==> src/rtl/au_pkg.sv <==
// Shared definitions for the shared-adder arbiter slice: datapath width,
// FSM state encoding, requester IDs and the adder flag bundle.
package au_pkg;

    localparam int WIDTH = 16;

    typedef enum logic [1:0] {
        IDLE = 2'd0,
        EXEC = 2'd1,
        RESP = 2'd2
    } state_t;

    localparam logic ID_REQ0 = 1'b0;
    localparam logic ID_REQ1 = 1'b1;

    typedef struct packed {
        logic s;
        logic zr;
        logic cy;
        logic p;
        logic v;
    } flags_t;

endpackage

==> src/rtl/au_arbiter_if.sv <==
// Bundle of the request, operand and response signals between the two
// ALU-issuing masters and the arbiter. The slave side is the arbiter.
interface au_arbiter_if;

    logic [1:0]                req;
    logic [au_pkg::WIDTH-1:0]  a0;
    logic [au_pkg::WIDTH-1:0]  b0;
    logic [au_pkg::WIDTH-1:0]  a1;
    logic [au_pkg::WIDTH-1:0]  b1;
    logic [1:0]                ack;
    logic                      rsp_valid;
    logic                      rsp_ready;
    logic                      rsp_id;
    logic [au_pkg::WIDTH-1:0]  c;
    logic                      s;
    logic                      zr;
    logic                      cy;
    logic                      p;
    logic                      v;
    logic                      busy;

    modport master (
        output req, a0, b0, a1, b1, rsp_ready,
        input  ack, rsp_valid, rsp_id, c, s, zr, cy, p, v, busy
    );

    modport slave (
        input  req, a0, b0, a1, b1, rsp_ready,
        output ack, rsp_valid, rsp_id, c, s, zr, cy, p, v, busy
    );

endinterface

==> src/rtl/au.sv <==
// Existing 16-bit adder unit: purely combinational sum plus sign, zero,
// carry, even-parity and signed-overflow flags.
module au
    import au_pkg::*;
(
    input  logic [WIDTH-1:0] a,
    input  logic [WIDTH-1:0] b,
    output logic [WIDTH-1:0] c,
    output flags_t           flags
);

    logic [WIDTH:0] sum;

    // One extra bit on the add exposes the carry out of the top bit
    always_comb begin
        sum      = {1'b0, a} + {1'b0, b};
        c        = sum[WIDTH-1:0];
        flags.s  = sum[WIDTH-1];
        flags.zr = (sum[WIDTH-1:0] == '0);
        flags.cy = sum[WIDTH];
        flags.p  = ~^sum[WIDTH-1:0];
        flags.v  = (a[WIDTH-1] == b[WIDTH-1]) && (sum[WIDTH-1] != a[WIDTH-1]);
    end

endmodule

==> src/rtl/au_arbiter.sv <==
// Round-robin arbiter sharing one adder unit between two requesters.
// A grant latches operands, the add runs for one cycle, and the result
// is offered on a valid/ready response channel tagged with the requester.
module au_arbiter #(
    parameter int WIDTH = 16
) (
    input  logic        clk,
    input  logic        rst,
    au_arbiter_if.slave bus
);

    import au_pkg::*;

    state_t             state;
    state_t             state_nxt;
    logic               ptr;
    logic               grant_id;
    logic               id_q;
    logic [WIDTH-1:0]   op_a;
    logic [WIDTH-1:0]   op_b;
    logic [WIDTH-1:0]   au_c;
    flags_t             au_flags;
    logic [WIDTH-1:0]   c_q;
    flags_t             flags_q;
    logic               rsp_id_q;

    au u_au (
        .a     (op_a),
        .b     (op_b),
        .c     (au_c),
        .flags (au_flags)
    );

    // A lone request wins outright; a tie goes to the priority pointer
    always_comb begin
        grant_id = ptr;
        case (bus.req)
            2'b01:   grant_id = ID_REQ0;
            2'b10:   grant_id = ID_REQ1;
            default: grant_id = ptr;
        endcase
    end

    // State register; reset aborts any in-flight operation immediately
    always_ff @(posedge clk or posedge rst) begin
        if (rst) begin
            state <= IDLE;
        end else begin
            state <= state_nxt;
        end
    end

    // Next-state and handshake outputs, all derived from the current state
    always_comb begin
        state_nxt     = state;
        bus.ack       = 2'b00;
        bus.rsp_valid = 1'b0;
        bus.busy      = (state != IDLE);
        case (state)
            IDLE: begin
                if (|bus.req) begin
                    state_nxt = EXEC;
                end
            end
            EXEC: begin
                bus.ack   = id_q ? 2'b10 : 2'b01;
                state_nxt = RESP;
            end
            RESP: begin
                bus.rsp_valid = 1'b1;
                if (bus.rsp_ready) begin
                    state_nxt = IDLE;
                end
            end
            default: begin
                state_nxt = IDLE;
            end
        endcase
    end

    // Operand capture on grant, result capture after the add, and the
    // pointer handing priority to the other requester once consumed
    always_ff @(posedge clk or posedge rst) begin
        if (rst) begin
            ptr      <= ID_REQ0;
            id_q     <= ID_REQ0;
            op_a     <= '0;
            op_b     <= '0;
            c_q      <= '0;
            flags_q  <= '0;
            rsp_id_q <= 1'b0;
        end else begin
            case (state)
                IDLE: begin
                    if (|bus.req) begin
                        id_q <= grant_id;
                        op_a <= grant_id ? bus.a1 : bus.a0;
                        op_b <= grant_id ? bus.b1 : bus.b0;
                    end
                end
                EXEC: begin
                    c_q      <= au_c;
                    flags_q  <= au_flags;
                    rsp_id_q <= id_q;
                end
                RESP: begin
                    if (bus.rsp_ready) begin
                        ptr <= ~id_q;
                    end
                end
                default: begin
                end
            endcase
        end
    end

    assign bus.c      = c_q;
    assign bus.s      = flags_q.s;
    assign bus.zr     = flags_q.zr;
    assign bus.cy     = flags_q.cy;
    assign bus.p      = flags_q.p;
    assign bus.v      = flags_q.v;
    assign bus.rsp_id = rsp_id_q;

endmodule

==> src/flat_wrapper.sv <==
// flat-port wrapper written by rule: the top's interface ports become plain ports
module au_arbiter_flat import au_pkg::*;
#(
    parameter int WIDTH = 16
)
  (clk, rst, bus_req, bus_a0, bus_b0, bus_a1, bus_b1, bus_rsp_ready, bus_ack, bus_rsp_valid, bus_rsp_id, bus_c, bus_s, bus_zr, bus_cy, bus_p, bus_v, bus_busy);
  au_arbiter_if bus_i ();
  input  logic clk;
  input  logic rst;
  input wire logic [$bits(bus_i.req)-1:0] bus_req;
  input wire logic [$bits(bus_i.a0)-1:0] bus_a0;
  input wire logic [$bits(bus_i.b0)-1:0] bus_b0;
  input wire logic [$bits(bus_i.a1)-1:0] bus_a1;
  input wire logic [$bits(bus_i.b1)-1:0] bus_b1;
  input wire logic [$bits(bus_i.rsp_ready)-1:0] bus_rsp_ready;
  output wire logic [$bits(bus_i.ack)-1:0] bus_ack;
  output wire logic [$bits(bus_i.rsp_valid)-1:0] bus_rsp_valid;
  output wire logic [$bits(bus_i.rsp_id)-1:0] bus_rsp_id;
  output wire logic [$bits(bus_i.c)-1:0] bus_c;
  output wire logic [$bits(bus_i.s)-1:0] bus_s;
  output wire logic [$bits(bus_i.zr)-1:0] bus_zr;
  output wire logic [$bits(bus_i.cy)-1:0] bus_cy;
  output wire logic [$bits(bus_i.p)-1:0] bus_p;
  output wire logic [$bits(bus_i.v)-1:0] bus_v;
  output wire logic [$bits(bus_i.busy)-1:0] bus_busy;
  assign bus_i.req = bus_req;
  assign bus_i.a0 = bus_a0;
  assign bus_i.b0 = bus_b0;
  assign bus_i.a1 = bus_a1;
  assign bus_i.b1 = bus_b1;
  assign bus_i.rsp_ready = bus_rsp_ready;
  assign bus_ack = bus_i.ack;
  assign bus_rsp_valid = bus_i.rsp_valid;
  assign bus_rsp_id = bus_i.rsp_id;
  assign bus_c = bus_i.c;
  assign bus_s = bus_i.s;
  assign bus_zr = bus_i.zr;
  assign bus_cy = bus_i.cy;
  assign bus_p = bus_i.p;
  assign bus_v = bus_i.v;
  assign bus_busy = bus_i.busy;
  au_arbiter #(.WIDTH(WIDTH)) u_core (.clk(clk), .rst(rst), .bus(bus_i));
endmodule
==> config.mk <==
export PLATFORM = asap7
export DESIGN_NAME = au_arbiter_flat
export DESIGN_NICKNAME = d
export VERILOG_FILES = /design/src/rtl/au_pkg.sv /design/src/rtl/au_arbiter_if.sv /design/src/rtl/au.sv /design/src/rtl/au_arbiter.sv /design/src/flat_wrapper.sv
export SDC_FILE = /design/constraint.sdc
export NUM_CORES = 1
export LEC_CHECK = 0
export ABC_AREA = 0
export BUFFER_PORTS_ARGS = -buffer_cell BUFx2_ASAP7_75t_R
export CORE_ASPECT_RATIO = 1.5
export CORE_UTILIZATION = 50
export CORNER = BC
export CTS_BUF_LIST = BUFx4_ASAP7_75t_R BUFx8_ASAP7_75t_R BUFx16f_ASAP7_75t_R
export DETAILED_ROUTE_END_ITERATION = 12
export GPL_ROUTABILITY_DRIVEN = 0
export PLACE_DENSITY = 0.78
export SLEW_MARGIN = 20
export SYNTH_ARGS = -nofsm -noshare
export SYNTH_HDL_FRONTEND = slang
export SYNTH_SLANG_ARGS = --single-unit
export TNS_END_PERCENT = 30
==> constraint.sdc <==
# times in ps, capacitances in fF
create_clock -name clk -period 340 [get_ports clk]
set_input_delay 17 -clock clk [delete_from_list [all_inputs] [get_ports clk]]
set_output_delay 17 -clock clk [all_outputs]
set_load 2 [all_outputs]
# Word-level counts from Yosys, hierarchy flattened
# Cells that the tools add are included.
# Widths: inputs -> output; s select.
[totals] mem_bits_rw=0 word_cells=40 rom_bits=0 memories=0 reg_bits=58 inputBits=69 output_inout_bits=26 latch_bits=0
[classes] n_mul=0 bitwise=1 n_shift=0 eq_ne=8 div_mod_pow=0 reduce_logical=9 n_lt_le_gt_ge=0 n_mux=9 addsub=1
[ops] operator="$mux 16" n=2
[ops] operator="$add 16x16->17" n=1
[ops] operator="$logic_not 16->1" n=1
[ops] operator="$reduce_xnor 16->1" n=1
[ops] operator="$mux 2" n=4
[ops] operator="$pmux 2 s3" n=1
[ops] operator="$reduce_and 2->1" n=3
[ops] operator="$eq 2x1->1 const B" n=2
[ops] operator="$eq 2x2->1 const B" n=2
[ops] operator="$logic_not 2->1" n=1
[ops] operator="$ne 2x1->1 const B" n=1
[ops] operator="$ne 2x2->1 const B" n=1
[ops] operator="$pmux 1 s2" n=1
[ops] operator="$reduce_bool 2->1" n=1
[ops] operator="$reduce_or 2->1" n=1
[ops] operator="$eq 1x1->1" n=1
[ops] operator="$logic_and 1x1->1" n=1
[ops] operator="$mux 1" n=1
[ops] operator="$ne 1x1->1" n=1
[ops] operator="$not 1->1" n=1

# Depth between registers and ports, before layout
# Gate-level depths: netlist of run 1.
[logic_depth] depth_word=3 mapped_depth=13

# Hierarchy
# Synthesis of run 1 repeated with hierarchy kept, for this count alone.
[hier_totals] cells_unflattened=424 hier_area_um2=56.658
[modules_own_cells] module="au_arbiter" n_inst=1 seq_area_each_um2=21.987 cells_per_inst=298 area_each_um2=41.786
[modules_own_cells] module="au" n_inst=1 seq_area_each_um2=0.000 cells_per_inst=126 area_each_um2=14.872

# Least setup slack after synthesis of run 1
# Ideal clock, no wire load.
[synth_path] path_kind="flip-flop to flip-flop" start="register u_core.op_a[0]" end="register u_core.flags_q (netlist bit u_core.bus.p)" arrival_ps=319.0 n_path_buf=0 path_slack_ps=6.3 path_stages_with_launch=13 path_cell_list="DFFASRHQNx1 > NOR2x1 > FAx1 > XNOR2x2 > XNOR2x2 > XNOR2x1 > XNOR2x2 > XNOR2x1 > XNOR2x1 > XNOR2x1 > XNOR2x2 > XNOR2x1 > OA21x2"
[synth_via] elab_chain_cells=2
[synth_lines] element="start, declared" line_no="au_arbiter.sv:19" rtl="logic [WIDTH-1:0] op_a;"
[synth_lines] element="start signal, assigned" line_no="au_arbiter.sv:97" rtl="op_a <= grant_id ? bus.a1 : bus.a0;"
[synth_lines] element="$add 16x16->17" line_no="au.sv:16" rtl="sum = {1'b0, a} + {1'b0, b};"
[synth_lines] element="$reduce_xnor 16->1" line_no="au.sv:21" rtl="flags.p = ~^sum[WIDTH-1:0];"
[synth_lines] element="end signal, assigned" line_no="au_arbiter.sv:103" rtl="flags_q <= au_flags;"
[synth_lines] element="end, declared" line_no="au_arbiter.sv:24" rtl="flags_t flags_q;"
# Every way passes these cells.
# A chain may end at the register's enable or synchronous reset.

# Worst setup path after layout of run 1
[layout_path] start="register u_core.op_b[0]" end="register u_core.flags_q (netlist bit u_core.bus.p)"
[layout_via] elab_chain_cells=2
[layout_lines] element="start, declared" line_no="au_arbiter.sv:20" rtl="logic [WIDTH-1:0] op_b;"
[layout_lines] element="start signal, assigned" line_no="au_arbiter.sv:98" rtl="op_b <= grant_id ? bus.b1 : bus.b0;"
[layout_lines] element="$add 16x16->17" line_no="au.sv:16"
[layout_lines] element="$reduce_xnor 16->1" line_no="au.sv:21"
# Every way passes these cells.

==> impl_metrics.ini, run 1 <==
[sta]
slew_viol_final = 0
final.setup.worst_slack_ps = 7.37
setup_tns_ps = 0
finalHoldViolations = 6
skew_ps = 2.80
maxClockFrequency_ghz = 3.01
setup_repair_after_global_routing_missed_its_margin = true
tightestPinTransition_ps = 186
fin_worst_hold_slack_ps = -4.52
post-route-min-period_ps = 333
setup_viol = 0
min_period_over_period = 0.978
slew_headroom = 0.420

[worst_setup_path]
worst_setup_sp = u_core.op_b[0]
reg2reg_slack_ps = 7
worstRegToRegCells = 13
reg2reg_from = u_core.op_b[0]
worstPathMaxFanout = 3
worstPathArrival_ps = 364
crit_path_end_kind = register
worstSetupPathType = register to register
critical_path.startpoint_type = register
crit_end = u_core.bus.p
reg2reg_to = u_core.bus.p
required_ps = 371

[die]
placeableCoreArea_um2 = 109
die_h_um = 15.0
die-area_um2 = 160
initial_utilization = 0.517
placement_rows = 47
top_level_ports = 95
fp.dieW_um = 10.7

[placement]
place_ws_ps = 7.23
dp_hpwl_um = 793
buffer_ports.inserted = 94

[logic_synthesis]
syn_area_um2 = 56.3
syn-instance-count = 406
synthesis.area_per_instance_um2 = 0.139
ys_seq_elements = 57
yosysSeqAreaShare = 0.384
yosysUniqueCellTypes = 28
total_of_warnings_raised_by_yosys = 1

[layout]
area_growth_pct = 31.7
layout-drive-gt1-share = 0.503
diodes = 0
num-nets-final = 691
fillCellCount = 576

[outcome]
outcome = finished, violations left
violations = negative hold slack

[clocking]
htreeDepth = 3
cts.clk_slew.worst_paths_ps = 14
cts.root.buffer_cell = BUFx4_ASAP7_75t_R
cts.path.max_buffers = 2
tritoncts = done
cts_buffers = 9
post_cts.resized_instances = 0
cts.sink_count = 57
clock_network_latency_to_the_later_pin_of_the_worst_skew_pair_ps = 45

[drt]
via_count = 4071
first_iter_violations = 108
number_of_detailed_routing_iterations_run_before_antenna_repair = 4
remaining_drc_errors = 0
wirelength_um = 990
postRouteAntennaNets = 0
wl_per_cell_um = 1.38
viasPerCell = 5.65

[grt]
largest_net_degree_at_the_start_of_global_routing = 58
grt_pass1_vias = 4036
grt_pass1_wl_um = 1680
grt.overflow.total = 0
groute.usage.overall = 0.0805

[job]
drv.max_cap_violation_count = 0

[worst_hold_path]
hold_wc_path_type = primary input to asynchronous set/reset pin
-- registers in the layout, indices dropped and copies added (netlist names), 2 cells and up --
name / flops
u_core.op_a: 16
u_core.op_b: 16
u_core.bus.c: 15
u_core.state: 2
-- worst min-delay path by stage --
stage | from | end | slack, ps
after CTS | bus_a0[3] | u_core.op_a[3] | 0.02
final | rst | u_core.bus.c[1] | -5
after detailed placement | bus_rsp_ready | u_core.state[1] | 38
after global routing | bus_a0[9] | u_core.op_a[9] | 0.4
after floorplan | bus_rsp_ready | u_core.state[1] | 25
after global placement | bus_rsp_ready | u_core.state[1] | 38
-- timing repair --
action	4_1_cts	5_1_grt
endpoints found under the hold margin	34	3
setup buffers	0	3
hold buffers	60	3
setup endpoints to repair	0	1
-- through the flow --
step | instance area (um^2) | std cells | hold slack [ps] | utilization
floorplan | 58.8 | 462 | 25.5 | -
CTS | 73.7 | 714 | 0.0173 | 0.676
finish | 74.2 | 720 | -4.52 | 0.681
global placement | 67.5 | 638 | 37.5 | 0.620
detailed placement | 67.5 | 638 | 38.3 | 0.620
global route | 74.2 | 720 | 0.388 | 0.681
-- placed cells by master, fill, tap and decap left out --
| master | n |
|---|---|
| INVx1_ASAP7_75t_R | 67 |
| AOI21x1_ASAP7_75t_R | 36 |
| AO21x1_ASAP7_75t_R | 9 |
| XNOR2x2_ASAP7_75t_R | 22 |
| FAx1_ASAP7_75t_R | 1 |
| OR3x2_ASAP7_75t_R | 1 |
| MAJx2_ASAP7_75t_R | 16 |
| INVx3_ASAP7_75t_R | 1 |
| NOR2x1_ASAP7_75t_R | 5 |
| AND5x1_ASAP7_75t_R | 4 |
| BUFx2_ASAP7_75t_R | 157 |
| NAND2x1_ASAP7_75t_R | 55 |
| OR4x1_ASAP7_75t_R | 1 |
| AND3x1_ASAP7_75t_R | 3 |
| OA221x2_ASAP7_75t_R | 1 |
| INVx2_ASAP7_75t_R | 1 |
| OR3x1_ASAP7_75t_R | 3 |
| OA31x2_ASAP7_75t_R | 2 |
| OAI21x1_ASAP7_75t_R | 1 |
| XNOR2x1_ASAP7_75t_R | 11 |
| AND2x2_ASAP7_75t_R | 3 |
| TIEHIx1_ASAP7_75t_R | 57 |
| BUFx8_ASAP7_75t_R | 3 |
| OA21x2_ASAP7_75t_R | 26 |
| OR2x2_ASAP7_75t_R | 11 |
| XOR2x1_ASAP7_75t_R | 1 |
| BUFx4_ASAP7_75t_R | 11 |
| XOR2x2_ASAP7_75t_R | 11 |
| BUFx3_ASAP7_75t_R | 13 |
| OA222x2_ASAP7_75t_R | 1 |
| OA211x2_ASAP7_75t_R | 35 |
| DFFASRHQNx1_ASAP7_75t_R | 57 |
-- synthesized netlist by cell type (all sizes together) --
library cell	count	area share
INV	67	0.052
NAND2	55	0.085
MAJ	16	0.037
AND2	3	0.0047
FA	1	0.0036
AOI21	36	0.075
AND3	3	0.0047
OA222	1	0.0031
NOR2	5	0.0078
DFFASRHQN	57	0.38
AND5	4	0.0083
OR2	11	0.017
OR3	4	0.0065
OA221	1	0.0041
OA211	35	0.073
OR4	1	0.0018
XNOR2	33	0.097
OAI21	1	0.0021
BUF	22	0.030
XOR2	12	0.034
AO21	9	0.014
TIEHI	1	0.00078
OA31	2	0.0078
OA21	26	0.047
-- critical path, cell delays in order (launching register included) --
cell and delay, ps:
DFFASRHQNx1_ASAP7_75t_R 45, NOR2x1_ASAP7_75t_R 16, FAx1_ASAP7_75t_R 29, MAJx2_ASAP7_75t_R 23, MAJx2_ASAP7_75t_R 19, OA31x2_ASAP7_75t_R 24, XNOR2x2_ASAP7_75t_R 29, XOR2x1_ASAP7_75t_R 19
XNOR2x2_ASAP7_75t_R 22, XNOR2x2_ASAP7_75t_R 22, XNOR2x1_ASAP7_75t_R 17, XNOR2x1_ASAP7_75t_R 19, XNOR2x1_ASAP7_75t_R 18, OA21x2_ASAP7_75t_R 16
-- per-layer routing --
| layer | wire, um | GRT usage |
|---|---|---|
| M2 | 314 | 0.144 |
| M3 | 525 | 0.174 |
| M4 | 79 | 0.0268 |
| M5 | 71 | 0.0475 |
| M6 | 0 | 0 |
| M7 | 0 | 0 |
-- logic make-up (layout without fill, tap and decap cells) --
family                     Yosys count  after routing  share of synthesized area
DFF                                 57             57                      0.384
AOI/OAI and AO/OA                  111            111                      0.225
xor gates and xnor gates            45             45                      0.131
and+or+nand+nor                     86             86                      0.136
adders and majority gates           17             17                     0.0409
buffers and inverters               89            253                     0.0818
other                                1             57                   0.000777
-- area by class of cell --
type | instances | area [um^2] | share of cell area
clock buffers | 14 | 1.65 | 0.0222
tie cells | 57 | 2.49 | 0.0336
multi-input cells | 259 | 30.0 | 0.405
flip-flops and latches | 57 | 21.6 | 0.291
clock inverters | 2 | 0.131 | 0.00177
repair buffers | 170 | 12.6 | 0.170
inverters | 67 | 2.93 | 0.0395
well taps | 94 | 2.74 | 0.0369
Power of run 1 is not shown: default switching activity piles up to over one toggle a cycle in this logic, so the estimate is an artifact.
==> inputs of run 2 (changes only) <==
- HOLD_SLACK_MARGIN: unset -> 12.0
==> run 2 against run 1 <==
The run now ends clean. Final cell count rose by 9.4%. Sequential share of layout area fell by 1.8 points. Non-clock buffer count rose by 68. Worst setup slack improved by 1.7 ps. Hold slack improved by 19 ps. Critical path depth did not move. Core utilization rose by 4.5 points. Clock skew fell by 0.13 ps. Die area did not move. Via count rose by 8.8%. Wire length rose by 13%. Register-to-register slack improved by 2 ps.
==> impl_metrics.ini, run 2 (synthesis results as in run 1) <==
[outcome]
outcome = finished clean

[drt]
dr_wl_m4_um = 95
number_of_detailed_routing_iterations_run_before_antenna_repair = 3
via_count = 4428
route.layer.m2.wl_um = 338
wl_per_cell_um = 1.41
first_iter_violations = 106
viasPerCell = 5.62
remaining_drc_errors = 0
m3WireLength_um = 608
postRouteAntennaNets = 0
wirelength_um = 1110

[clocking]
htreeDepth = 3
tritoncts = done
cts.sink_count = 57
cts.clk_slew.worst_paths_ps = 15
clock_network_latency_to_the_later_pin_of_the_worst_skew_pair_ps = 45
cts.path.max_buffers = 2
cts_buffers = 9
post_cts.resized_instances = 0
cts.root.buffer_cell = BUFx4_ASAP7_75t_R

[worst_setup_path]
crit_path_top_delay_cell = DFFASRHQNx1_ASAP7_75t_R
crit_path_end_kind = register
required_ps = 371
worstPathMaxFanout = 3
critical_path.startpoint_type = register
cp_slowest_stage_delay_ps = 45
crit_family = XOR/XNOR gates
worstPathArrival_ps = 362
crit_path_cell_trace = NOR2x1, FAx1, MAJx2, MAJx2, OA31x2, XNOR2x2, XOR2x1, XNOR2x2, XNOR2x2, XNOR2x1, XNOR2x1, XNOR2x1, OA21x2
critical_path.n_buffers_inverters = 0
worstSetupPathType = register to register

[layout]
num-nets-final = 759
layout_commonest_cell = BUFx2_ASAP7_75t_R
layout-drive-gt1-share = 0.552
finalNonFillerCells = 788
layout_common_cells = 225 x BUFx2_ASAP7_75t_R, 67 x INVx1_ASAP7_75t_R, 57 x DFFASRHQNx1_ASAP7_75t_R, 57 x TIEHIx1_ASAP7_75t_R, 55 x NAND2x1_ASAP7_75t_R
diodes = 0
area_growth_pct = 40.5

[sta]
skew_ps = 2.67
min_period_over_period = 0.973
setup_viol = 0
maxClockFrequency_ghz = 3.02
setup_repair_after_global_routing_missed_its_margin = true
post-route-min-period_ps = 331
slew_headroom = 0.571
setup_tns_ps = 0
tightestPinTransition_ps = 137
finalHoldViolations = 0
slew_viol_final = 0

[grt]
largest_net_degree_at_the_start_of_global_routing = 58
groute.usage.overall = 0.0903
grt.overflow.total = 0
grt_pass1_wl_um = 1890
grt_pass1_vias = 4475

[die]
top_level_ports = 95
initial_utilization = 0.517
die-area_um2 = 160
placement_rows = 47
die_h_um = 15.0
fp.dieW_um = 10.7
placeableCoreArea_um2 = 109

[placement]
placed_cell_count = 638
buffer_ports.inserted = 94
dp_hpwl_um = 793

[job]
drv.max_cap_violation_count = 0

[worst_hold_path]
hold_wc_path_type = primary input to register
[run 2: cell count changes in the layout (fill, tap and decap cells not counted)]
cell / delta
BUFx2_ASAP7_75t_R: +68
[run 2: worst min-delay path, delay by kind of cell]
family	cells	cell delay, ps
AO/OA/AOI/OAI	2	22
buffers and inverters	2	24
AND/OR/NAND/NOR	1	8
[run 2: what timing repair did]
item                       CTS  global route
setup buffers                0             3
setup endpoints to repair    0             1
hold buffers               131             0
hold endpoints to repair    50             0
[run 2: per-stage QoR]
step / worst slack (ps) / hold WS, ps / util / cell area (um^2)
after floorplan: 6.31 / 25.5 / - / 58.8
after global placement: 13.2 / 37.5 / 0.620 / 67.5
after detailed placement: 7.23 / 38.3 / 0.620 / 67.5
after CTS: 3.66 / 13.2 / 0.724 / 78.9
after global routing: -1.49 / 13.1 / 0.726 / 79.1
final: 9.06 / 14.2 / 0.726 / 79.1
[run 2: layout make-up]
class / count / area, um^2
tie: 57 / 2.49
inverter: 67 / 2.93
multi-input combinational: 259 / 30.0
tap: 94 / 2.74
clock inverter: 2 / 0.131
fill: 509 / 29.8
sequential: 57 / 21.6
clock buffer: 14 / 1.65
timing repair buffer: 238 / 17.5
[run 2: worst paths after layout]
kind	startpoint	endpoint	slack, ps	cells after the start
setup / recovery	u_core.op_a[0]	u_core.bus.p	9	13
hold / removal	bus_b0[15]	u_core.op_b[15]	14	5
setup reg to reg	u_core.op_a[0]	u_core.bus.p	9	13
hold reg to reg	u_core.bus.v	u_core.bus.v	39	1
max in group asynchronous	rst	u_core.op_a[10]	289	4
min in group asynchronous	rst	u_core.bus.c[3]	19	4
[run 2: routing by layer]
layer / global-route usage / share of wire / vias to the layer above
M7: 0 / 0 / -
M3: 0.200 / 0.55 / 237
M1: - / - / 1810
M2: 0.161 / 0.30 / 2319
M5: 0.0487 / 0.065 / 0
M6: 0 / 0 / 0
M4: 0.0278 / 0.085 / 62
Power of run 2 is left out for the same reason.
